## src/rtl/nibble_serial_adder_pkg.sv

```systemverilog
// Shared definitions for the nibble-serial add/subtract unit.
//   state_t    : sequencer states (IDLE, RUN, DONE)
//   NIB_W      : width of one adder slice
//   idx_width(): width of the nibble index for a given nibble count
package nibble_adder_pkg;

  typedef enum logic [1:0] {
    IDLE = 2'd0,
    RUN  = 2'd1,
    DONE = 2'd2
  } state_t;

  localparam int NIB_W = 4;

  function automatic int idx_width(input int nibbles);
    return (nibbles > 1) ? $clog2(nibbles) : 1;
  endfunction

endpackage

```

## src/rtl/nibble_serial_adder_fa4.sv

```systemverilog
// FullAdder_4Bit: 4-bit ripple-carry adder slice.
//   a, b : nibble operands
//   cin  : carry in
//   sum  : nibble sum
//   cout : carry out of bit 3
module FullAdder_4Bit (
  input  logic [3:0] a,
  input  logic [3:0] b,
  input  logic       cin,
  output logic [3:0] sum,
  output logic       cout
);

  logic [4:0] c;

  // Explicit ripple so the slice stays a chain of full adders.
  always_comb begin
    c    = '0;
    sum  = '0;
    c[0] = cin;
    for (int i = 0; i < 4; i++) begin
      sum[i]  = a[i] ^ b[i] ^ c[i];
      c[i+1]  = (a[i] & b[i]) | (c[i] & (a[i] ^ b[i]));
    end
    cout = c[4];
  end

endmodule

```

## src/rtl/nibble_serial_adder.sv

```systemverilog
// nibble_serial_adder: multi-nibble add/subtract that reuses one 4-bit slice,
// least-significant nibble first, with a registered carry between nibbles.
//   clk, rst                 : clock, synchronous active-high reset
//   start_valid/start_ready  : command handshake (op_a, op_b, sub)
//   res_valid/res_ready      : result handshake (result, carry_out, overflow)
//   carry_out                : carry from top nibble (1 = no borrow when sub)
//   overflow                 : two's-complement signed overflow
module nibble_serial_adder
  import nibble_adder_pkg::*;
#(
  parameter int NIBBLES = 4
) (
  input  logic                     clk,
  input  logic                     rst,
  input  logic                     start_valid,
  output logic                     start_ready,
  input  logic [NIB_W*NIBBLES-1:0] op_a,
  input  logic [NIB_W*NIBBLES-1:0] op_b,
  input  logic                     sub,
  output logic                     res_valid,
  input  logic                     res_ready,
  output logic [NIB_W*NIBBLES-1:0] result,
  output logic                     carry_out,
  output logic                     overflow
);

  localparam int DATA_W = NIB_W * NIBBLES;
  localparam int IDX_W  = idx_width(NIBBLES);
  localparam logic [IDX_W-1:0] LAST_IDX = IDX_W'(NIBBLES - 1);

  state_t              state_q;
  logic [IDX_W-1:0]    idx_q;
  logic                carry_q;
  logic [DATA_W-1:0]   a_q;
  logic [DATA_W-1:0]   b_q;
  logic [DATA_W-1:0]   result_q;
  logic                carry_out_q;
  logic                overflow_q;

  logic [NIB_W-1:0]    a_nib;
  logic [NIB_W-1:0]    b_nib;
  logic [NIB_W-1:0]    sum_nib;
  logic                slice_cout;

  // Same-sign operands producing an opposite-sign sum.
  function automatic logic signed_ovf(input logic a_msb, input logic b_msb,
                                      input logic s_msb);
    return (a_msb == b_msb) && (s_msb != a_msb);
  endfunction

  // Nibble operand mux: select the current nibble of A and effective B.
  always_comb begin
    a_nib = '0;
    b_nib = '0;
    for (int i = 0; i < NIBBLES; i++) begin
      if (idx_q == IDX_W'(i)) begin
        a_nib = a_q[i*NIB_W +: NIB_W];
        b_nib = b_q[i*NIB_W +: NIB_W];
      end
    end
  end

  FullAdder_4Bit u_slice (
    .a    (a_nib),
    .b    (b_nib),
    .cin  (carry_q),
    .sum  (sum_nib),
    .cout (slice_cout)
  );

  always_ff @(posedge clk) begin
    if (rst) begin
      state_q     <= IDLE;
      idx_q       <= '0;
      carry_q     <= 1'b0;
      a_q         <= '0;
      b_q         <= '0;
      result_q    <= '0;
      carry_out_q <= 1'b0;
      overflow_q  <= 1'b0;
    end else begin
      case (state_q)
        IDLE: begin
          if (start_valid) begin
            a_q     <= op_a;
            // Subtract as A + ~B + 1: invert B here, seed the carry with sub.
            b_q     <= op_b ^ {DATA_W{sub}};
            carry_q <= sub;
            idx_q   <= '0;
            state_q <= RUN;
          end
        end
        RUN: begin
          // Result write-enable decode: only the current nibble is updated.
          for (int i = 0; i < NIBBLES; i++) begin
            if (idx_q == IDX_W'(i)) begin
              result_q[i*NIB_W +: NIB_W] <= sum_nib;
            end
          end
          carry_q <= slice_cout;
          if (idx_q == LAST_IDX) begin
            carry_out_q <= slice_cout;
            overflow_q  <= signed_ovf(a_nib[NIB_W-1], b_nib[NIB_W-1],
                                      sum_nib[NIB_W-1]);
            idx_q       <= '0;
            state_q     <= DONE;
          end else begin
            idx_q <= idx_q + 1'b1;
          end
        end
        DONE: begin
          if (res_ready) begin
            state_q <= IDLE;
          end
        end
        default: state_q <= IDLE;
      endcase
    end
  end

  assign start_ready = (state_q == IDLE);
  assign res_valid   = (state_q == DONE);
  assign result      = result_q;
  assign carry_out   = carry_out_q;
  assign overflow    = overflow_q;

endmodule

```

## config.mk

```make
export PLATFORM = asap7
export DESIGN_NAME = nibble_serial_adder
export DESIGN_NICKNAME = d
export VERILOG_FILES = /design/src/rtl/nibble_serial_adder_pkg.sv /design/src/rtl/nibble_serial_adder_fa4.sv /design/src/rtl/nibble_serial_adder.sv
export SDC_FILE = /design/constraint.sdc
export NUM_CORES = 1
export LEC_CHECK = 0
export BUFFER_PORTS_ARGS = -buffer_cell BUFx3_ASAP7_75t_R
export CORE_MARGIN = 2
export CORE_UTILIZATION = 55
export CORNER = BC
export DETAILED_ROUTE_END_ITERATION = 7
export GPL_TIMING_DRIVEN = 0
export PLACE_DENSITY_LB_ADDON = 0.05
export SKIP_LAST_GASP = 1
export SLEW_MARGIN = 5
export SYNTH_ARGS = -nofsm -noshare
export SYNTH_HDL_FRONTEND = slang
export SYNTH_SLANG_ARGS = --single-unit
export TNS_END_PERCENT = 30
```

## constraint.sdc

```tcl
# times in ps, capacitances in fF
create_clock -name clk -period 400 [get_ports clk]
set_clock_uncertainty 20 [all_clocks]
set_input_delay 40 -clock clk [delete_from_list [all_inputs] [get_ports clk]]
set_output_delay 40 -clock clk [all_outputs]
set_load 2 [all_outputs]
```

==> metrics.txt, run 1 <==
most frequent cells in the layout 60 x BUFx3, 55 x OA211x2, 55 x DFFHQNx1, 47 x NAND2x1, 40 x BUFx2; max layer used M5; RePlAce Congestion approximately 0.55; Die Height 12.65 um; syn nets 351; NetSw roughly 130 uW; CTS Buffer Depth 2; Max-Cap Viols 0; Gate power share a little over a quarter; WP data arrival ~380 ps; fin. max-slew vios 0; final setup margin about 35 ps; # diodes 0; async set-reset flop share out of synthesis 0%; Netlist cell types 26; sequential power share between 50% and 60%; Post-Synthesis Mean Instance Area around 0.13 um2; Slowest-stage cell, CP FAx1; non-filler instance count after layout approximately 460; register bit count reported by yosys 55; I/O Buffers 55; CP Data Required Time 418 ps; number of global-route vias before repair around 2700; Synth Flop Type DFFHQNx1; GRT Total Usage 6.043%; Pwr per Cell Area around 9200 nW/um2; switching portion of total power between 20 and 30%; share of layout cells above drive strength 1 approximately half; Final min period ~370 ps; Sink Count between 50 and 60; Worst-Margin Slew 113.0 ps; first-pass GRT wire length approximately 1300 um; CP Depth 15; Die ar. 160.1 um2; WL M4 around 69 um; CP Capture Type register; setup TNS 0 ps; crit-path max FO 10; Cell Chain, Critical Path BUFx6f, BUFx3, BUFx3, AO21x1, AO21x1, FAx1, INVx1, FAx1, INVx1, FAx1, INVx1, FAx1, BUFx3, NAND2x1, OA211x2; DRC 0; CTS Buf Count 5; core area between 70 and 80 um2; R2R Setup Slk around 35 ps; post-DP HPWL between 600 and 700 um; Initial Utilization a little under three fifths; Pint around 330 uW; Layout Nets 433; cell count after placement about 430; Hold Violations, Final 0; Layout area overhead 21.56%; Buf/Inv on CP 7; WS Path Type reg -> reg; worst r2r path cells 15; Mapped Cells between 300 and 400; footprint of the multi-input gates about 21 um2; Leak 33.88 nW; CTS root buf BUFx2; final setup vio count 0; Clock Power Share between 20% and 30%; total gr overflow 0; cell mode on critical path FAx1; drt wl/cell approximately 1.8 um; delay of the slowest critical-path stage between 40 and 50 ps; crit path launch type register; largest net degree at the start of global routing 17; YS warnings 1; post-placement setup slack around 0.57 ps; H-tree lvl count 2; die width around 13 um; status complete, no violations; Worst VDD drop around 2400 uV; Min-Delay Path Depth 4; Seq/Total Area, Yosys between 30% and 40%; most common cell after layout, fill and taps aside BUFx3; synthesized-area fraction occupied by and/or/nand/nor cells 16.81%; Register Area approximately 16 um2; type of the most critical hold path in -> reg; CTS tree built; area share of fa/ha/maj cells after synthesis between 1.5 and 2%; area fraction in compound gates after synthesis roughly a quarter; vias per std cell about 6.2; Final ANT Viol Nets 0; M3 wire len approximately 380 um; First-pass DRT Iterations 3; 1st-iter DRT viols 64; wl on M2 312 um; WL final around 800 um; Tot Pwr about 460 uW; period utilization about nine tenths; main combinational cell family by area after synthesis compound AO/OA/AOI/OAI gates; I/O pin count 57; cell family with most CP delay buffers and inverters; fmax between 2 and 3 GHz; Slew HR around two thirds; RSZ-0062 raised after global routing false; filler cell count roughly 410; XOR/XNOR share of the synthesized area under 10%; Via Count roughly 2800; Cell Area, Synth 41.19 um2; FP Rows 31; worst skew pair latency 43 ps; cts repair resizes 0; clock transition at the registers of the reported paths around 34 ps
## per-stage QoR
step           hold WS [ps]  utilization (%)  cell area (um2)
5_1_grt               1.689            69.67            50.07
3_3_place_gp          29.58            66.52            47.81
3_5_place_dp          29.58            66.52            47.81
2_1_floorplan         14.73                -            41.19
6_report              3.329            69.67            50.07
4_1_cts               2.091            69.55            49.98
## per-layer routing
| metal | vias up | track usage (%) |
|---|---|---|
| M3 | 139 | 12.10 |
| M6 | 0 | 0 |
| M5 | 0 | 2.350 |
| M1 | 1191 | - |
| M2 | 1479 | 12.80 |
| M4 | 29 | 2.196 |
| M7 | - | 0 |
## tightest hold or removal path: stages
cell	delay, ps
BUFx2	10
BUFx3	11
OR3x1	12
AOI21x1	7
## cell type report
class	count	share of cell area, %
multi-input combinational	190	41.96
sequential	55	32.03
timing repair buffer	75	12.55
buffer	26	4.776
tap	62	3.611
inverter	39	3.494
clock buffer	7	1.427
clock inverter	1	0.1456
## kinds of logic after synthesis
group           after synthesis
compound gates               93
simple gates                 77
flops                        55
xor+xnor                     16
buf+inv                      65
fa+ha+maj                     4
## cell usage after synthesis (all sizes together), types with 3 or more instances
cell | number | area, um2
AO211 | 4 | 0.9331
AND3 | 4 | 0.3499
OA21 | 5 | 0.5103
NAND2 | 48 | 4.257
NOR2 | 10 | 0.8748
FA | 4 | 0.8165
OA211 | 55 | 6.415
BUF | 26 | 2.391
XOR2 | 16 | 2.566
INV | 39 | 1.750
DFFHQN | 55 | 16.04
AND2 | 6 | 0.5832
OR3 | 3 | 0.2624
AO21 | 25 | 2.187
## sequential cells by signal, summed over array words and instances (netlist names)
register,cells
a_q,16
b_q,16
result,16
idx_q,2
state_q,2
carry_out,1
carry_q,1
overflow,1
## final timing paths
kind / endpoint / start
max: result[3] / idx_q[0]
min: state_q[1] / res_ready
max reg2reg: result[3] / idx_q[0]
min reg2reg: result[15] / result[15]
## what timing repair did
action,CTS,global route
setup buffers,0,1
setup endpoints to repair,0,4
endpoints found under the hold margin,19,0
hold buffers,19,0
## power groups by stage
stage,Combinational (mW),Sequential [mW],Clock (mW)
after floorplan,0.0926,0.239,0
after global placement,0.117,0.239,0
after detailed placement,0.117,0.239,0
after CTS,0.122,0.232,0.109
after global routing,0.129,0.233,0.113
final,0.123,0.232,0.108
No activity file was read; power rests on OpenSTA's default activity.
==> run 2: changes to the inputs <==
--- a/config.mk
+++ b/config.mk
@@ -11,7 +11,7 @@
 export CORNER = BC
 export DETAILED_ROUTE_END_ITERATION = 7
 export GPL_TIMING_DRIVEN = 0
-export PLACE_DENSITY_LB_ADDON = 0.05
+export PLACE_DENSITY = 0.81
 export SKIP_LAST_GASP = 1
 export SLEW_MARGIN = 5
 export SYNTH_ARGS = -nofsm -noshare
==> run 2 against run 1 <==
Total power shrank 1.1%; wire length fell by 0.37%; global-route usage barely moved; cell area down 0.15%; register-to-register slack got worse by 6 ps; critical path type unchanged; critical endpoint unchanged; largest power group unchanged.
==> metrics.txt, run 2 (synthesized netlist as in run 1, its figures left out) <==
most frequent cells in the layout 60 x BUFx3, 55 x OA211x2, 55 x DFFHQNx1, 47 x NAND2x1, 40 x BUFx2; Via Count 2817 (-0.74%); sequential power share 50.7% (+0.6 points); Slew HR 66.48% (+1.8 points); WP data arrival 388 ps (+5 ps); Clock Power Share 22.5% (-0.8 points); type of the most critical hold path in -> reg; 1st-iter DRT viols 47 (-27%); footprint of the multi-input gates 21.01 um2 (unchanged); RePlAce Congestion 0.5416 (-2.1%); Worst VDD drop 2207 uV (-6.8%); Worst-Margin Slew 107.3 ps (-5.701 ps); switching portion of total power 27.91% (-0.42 points); final setup margin 28.96 ps (-5.663 ps); period utilization 92.76% (+1.4 points); Die Height 12.65 um (unchanged); fin. max-slew vios 0 (unchanged); Final Util 69.57% (-0.10 points); core area 71.86 um2 (unchanged); FP Rows 31 (unchanged); I/O pin count 57 (unchanged); total gr overflow 0 (unchanged); H-tree lvl count 2 (unchanged); Initial Utilization 57.31% (unchanged); post-placement setup slack -4.784 ps (-5.355 ps); largest net degree at the start of global routing 16 (-1); CP Data Required Time 417 ps (about the same); post-DP HPWL 636.5 um (+1.1%); area post-placement 47.81 um2 (unchanged); Gate power share 26.9% (+0.2 points); CTS root buf BUFx2; CTS Buf Count 5 (unchanged); max layer used M5; wl on M2 300 um (-3.8%); crit path launch type register; number of global-route vias before repair 2730 (+0.52%); CP endpoint result[3]; worst skew pair latency 43 ps (about the same); Crit Reg-Reg Startpoint idx_q[0]; worst r2r path cells 15 (unchanged); CTS Buffer Depth 2 (unchanged); cts repair resizes 0 (unchanged); Register Area 16.04 um2 (unchanged); Pint 329.8 uW (-0.54%); die width 12.65 um (unchanged); Final ANT Viol Nets 0 (unchanged); WHS 2.050 ps (-1.279 ps); most common cell after layout, fill and taps aside BUFx3; post-route cell area 49.99 um2 (-0.15%); fmax 2.695 GHz (-1.5%); Leak 33.85 nW (about the same); Hold Violations, Final 0 (unchanged); DRC 0 (unchanged); RSZ-0062 raised after global routing false; R2R Setup Slk 29 ps (-6 ps); NetSw 127.7 uW (-2.6%); Layout area overhead 21.38%; Final min period 371.0 ps (+5.663 ps); Setup crit start idx_q[0]; WL M4 80 um (+16%); GRT Total Usage 6.087% (+0.044 points); Tot Pwr 457.6 uW (-1.1%); vias per std cell 6.205 (-0.52%); # diodes 0 (unchanged); Die ar. 160.1 um2 (unchanged); Max-Cap Viols 0 (unchanged); filler cell count 396 (-4.1%); status complete, no violations; clock transition at the registers of the reported paths 34 ps (about the same); CTS tree built; share of layout cells above drive strength 1 51.28% (-0.12 points); final setup vio count 0 (unchanged); first-pass GRT wire length 1304 um (+1.8%); crit-path max FO 10 (unchanged); Sink Count 55 (unchanged); Layout Nets 433 (unchanged); drt wl/cell 1.762 um (-0.15%); reg2reg end result[3]; M3 wire len 384 um (+0.52%); CP Capture Type register; WS Path Type reg -> reg; First-pass DRT Iterations 3 (unchanged); I/O Buffers 55 (unchanged); Pwr per Cell Area 9153 nW/um2 (-0.98%); WL final 800 um (-0.37%)
==> run 2: cell types whose count changed in the layout (fill, tap and decap cells not counted), sizes merged <==
cell / change
INV: -1
==> run 2: power groups by stage <==
stage	registers (mW)	logic, mW	clock network [mW]
finish	0.232	0.123	0.103
global route	0.233	0.129	0.109
CTS	0.232	0.123	0.103
detailed placement	0.240	0.117	0
global placement	0.239	0.116	0
floorplan	0.239	0.0926	0
==> run 2: per-stage QoR <==
stage	instances	setup TNS, ps
final	454	0
after global routing	454	0
after CTS	454	0
after global placement	427	-10.11
after floorplan	310	0
after detailed placement	427	-18.31
==> run 2: timing repair <==
action / in CTS / in global routing
hold endpoints to repair: 19 / 0
hold buffers: 19 / 0
setup endpoints to repair: 4 / 0
setup buffers: 1 / 0
==> run 2: worst max-delay path, cell delays in order (launching register included) <==
cell and delay (ps):
DFFHQNx1 42, BUFx6f 18, BUFx3 22, BUFx3 24, AO21x1 19, AO21x1 19, FAx1 18, INVx1 12
FAx1 17, INVx1 12, FAx1 19, INVx1 20, FAx1 47, BUFx3 20, NAND2x1 10, OA211x2 20
==> run 2: final cells by class <==
class	instances	area share, %
well taps	62	3.616
multi-input cells	190	42.02
clock buffers	7	1.429
inverters	39	3.500
plain buffers	26	4.783
repair buffers	75	12.57
flip-flops and latches	55	32.08
==> run 2: worst min path at each step <==
stage	slack, ps	cells past startpoint	end	startpoint
after floorplan	15	1	idx_q[1]	rst
after global placement	29	2	idx_q[1]	rst
after detailed placement	29	2	idx_q[1]	rst
after CTS	2	4	state_q[1]	res_ready
after global routing	0.7	4	state_q[1]	res_ready
final	2	4	state_q[1]	res_ready
==> run 2: per-layer routing <==
| layer | vias up | global-route usage [%] |
|---|---|---|
| M7 | - | 0 |
| M6 | 0 | 0 |
| M5 | 0 | 2.275 |
| M4 | 29 | 2.147 |
| M3 | 135 | 12.60 |
| M2 | 1463 | 12.53 |
| M1 | 1190 | - |
==> run 3: changes to the inputs <==
--- a/config.mk
+++ b/config.mk
@@ -9,6 +9,7 @@
 export CORE_MARGIN = 2
 export CORE_UTILIZATION = 55
 export CORNER = BC
+export CTS_BUF_LIST = BUFx8_ASAP7_75t_R
 export DETAILED_ROUTE_END_ITERATION = 7
 export GPL_TIMING_DRIVEN = 0
 export PLACE_DENSITY = 0.81
==> run 3 against run 2 <==
Die area unchanged; register-to-register slack better by 3 ps; final cell count decreased by 3.3%; first-iteration DRC count is 15% higher; worst hold slack got worse by 1.8 ps; wire length is 1.0% lower; global-route usage is 0.14 points lower; total power grew 6.3%; sequential power is essentially flat; core utilization down 0.97 points; critical path type unchanged.
==> metrics.txt, run 3 (synthesized netlist as in run 1, its figures left out) <==
status complete, no violations; Max-Cap Viols 0 (unchanged); delay of the slowest critical-path stage 47 ps (about the same); core area 71.86 um2 (unchanged); Layout Nets 418 (-3.5%); Final ANT Viol Nets 0 (unchanged); fin. max-slew vios 0 (unchanged); CTS tree built; Worst-Margin Slew 106.3 ps (-0.9295 ps); filler cell count 399 (+0.76%); Final min period 367.6 ps (-3.486 ps); WS Path Type reg -> reg; CP Capture Type register; setup TNS 0 ps (unchanged); cell mode on critical path FAx1; cell count after placement 427 (unchanged); Initial Utilization 57.31% (unchanged); die width 12.65 um (unchanged); Pwr per Cell Area 9864 nW/um2 (+7.8%); WL M4 84 um (+5.0%); Die ar. 160.1 um2 (unchanged); share of layout cells above drive strength 1 49.34% (-1.9 points); CTS Buf Count 5 (unchanged); Die Height 12.65 um (unchanged); vias per std cell 6.378 (+2.8%); Via Count 2800 (-0.60%); type of the most critical hold path in -> reg; CTS Buffer Depth 2 (unchanged); most common cell after layout, fill and taps aside BUFx3; I/O Buffers 55 (unchanged); I/O pin count 57 (unchanged); cell family with most CP delay buffers and inverters; Cell Chain, Critical Path BUFx6f, BUFx3, BUFx3, AO21x1, AO21x1, FAx1, INVx1, FAx1, INVx1, FAx1, INVx1, FAx1, BUFx3, NAND2x1, OA211x2; # diodes 0 (unchanged); RePlAce Congestion 0.5416 (unchanged); fmax 2.721 GHz (+0.95%); WL final 792 um (-1.0%); first-pass GRT wire length 1273 um (-2.4%); wl on M2 290 um (-3.3%); most frequent cells in the layout 60 x BUFx3, 55 x OA211x2, 55 x DFFHQNx1, 47 x NAND2x1, 36 x INVx1; Layout area overhead 19.68%; M3 wire len 379 um (-1.3%); H-tree lvl count 2 (unchanged); Sink Count 55 (unchanged); crit-path max FO 10 (unchanged); post-DP HPWL 636.5 um (unchanged); Slowest-stage cell, CP FAx1; number of global-route vias before repair 2664 (-2.4%); CP Data Required Time 411 ps (-6 ps); Slew HR 66.77% (+0.29 points); DRC 0 (unchanged); RSZ-0062 raised after global routing false; 1st-iter DRT viols 54 (+15%); Tot Pwr 486.2 uW (+6.3%); Leak 33.61 nW (-0.71%); worst skew pair latency 38 ps (-5 ps); cts repair resizes 0 (unchanged); First-pass DRT Iterations 4 (+1); WP data arrival 379 ps (-9 ps); Buf/Inv on CP 7 (unchanged); CTS root buf BUFx8; Worst VDD drop 2658 uV (+20%); GRT Total Usage 5.943% (-0.14 points); clock transition at the registers of the reported paths 15 ps (-19 ps); final setup vio count 0 (unchanged); total gr overflow 0 (unchanged); Hold Violations, Final 0 (unchanged); FP Rows 31 (unchanged); drt wl/cell 1.804 um (+2.4%); largest net degree at the start of global routing 16 (unchanged); crit path launch type register; period utilization 91.89% (-0.87 points); non-filler instance count after layout 439 (-3.3%)
==> run 3: per-layer routing <==
layer | GRT usage [%] | vias up | part of all wire, %
M1 | - | 1160 | -
M5 | 2.300 | 0 | 4.8
M4 | 2.293 | 32 | 11
M7 | 0 | - | 0
M3 | 12.19 | 145 | 48
M6 | 0 | 0 | 0
M2 | 12.12 | 1463 | 37
==> run 3: worst reg2reg max path: stages (launching register included) <==
cell and delay, ps:
DFFHQNx1 38, BUFx6f 18, BUFx3 23, BUFx3 24
AO21x1 20, AO21x1 19, FAx1 18, INVx1 12
FAx1 17, INVx1 12, FAx1 20, INVx1 20
FAx1 48, BUFx3 20, NAND2x1 10, OA211x2 20
==> run 3: layout make-up <==
type                    count  area, um2  share of cell area (%)
flip-flops and latches     55      16.04                   32.53
well taps                  62      1.808                   3.668
inverters                  39      1.750                   3.549
clock inverters             1    0.05832                  0.1183
plain buffers              26      2.391                   4.851
clock buffers               6      1.050                   2.130
repair buffers             60      5.190                   10.53
multi-input cells         190      21.01                   42.62
==> run 3: path summary, 6_finish.rpt <==
check,to,slack (ps),from,cells past startpoint
min,idx_q[1],0.3,rst,3
min reg2reg,result[6],32,result[6],2
max reg2reg,result[11],32,idx_q[0],15
max,result[11],32,idx_q[0],15
==> run 3: power by group <==
part | internal, mW | switching, mW | total [mW]
logic | 0.0631 | 0.0565 | 0.120
clock network | 0.0690 | 0.0648 | 0.134
registers | 0.225 | 0.00779 | 0.233
total | 0.357 | 0.129 | 0.486
==> run 3: what timing repair did <==
action,CTS,global route
hold buffers,2,2
hold endpoints to repair,3,2
setup endpoints to repair,0,4
setup buffers,0,1
==> run 3: stage by stage <==
stage	hold slack, ps	setup slack (ps)	utilization, %	instance area [um2]
global route	0.03338	20.89	68.59	49.30
floorplan	14.73	32.45	-	41.19
CTS	0.5893	0.6600	68.27	49.06
detailed placement	29.44	-4.784	66.52	47.81
finish	0.2622	32.44	68.59	49.30
global placement	29.21	-2.699	66.52	47.81
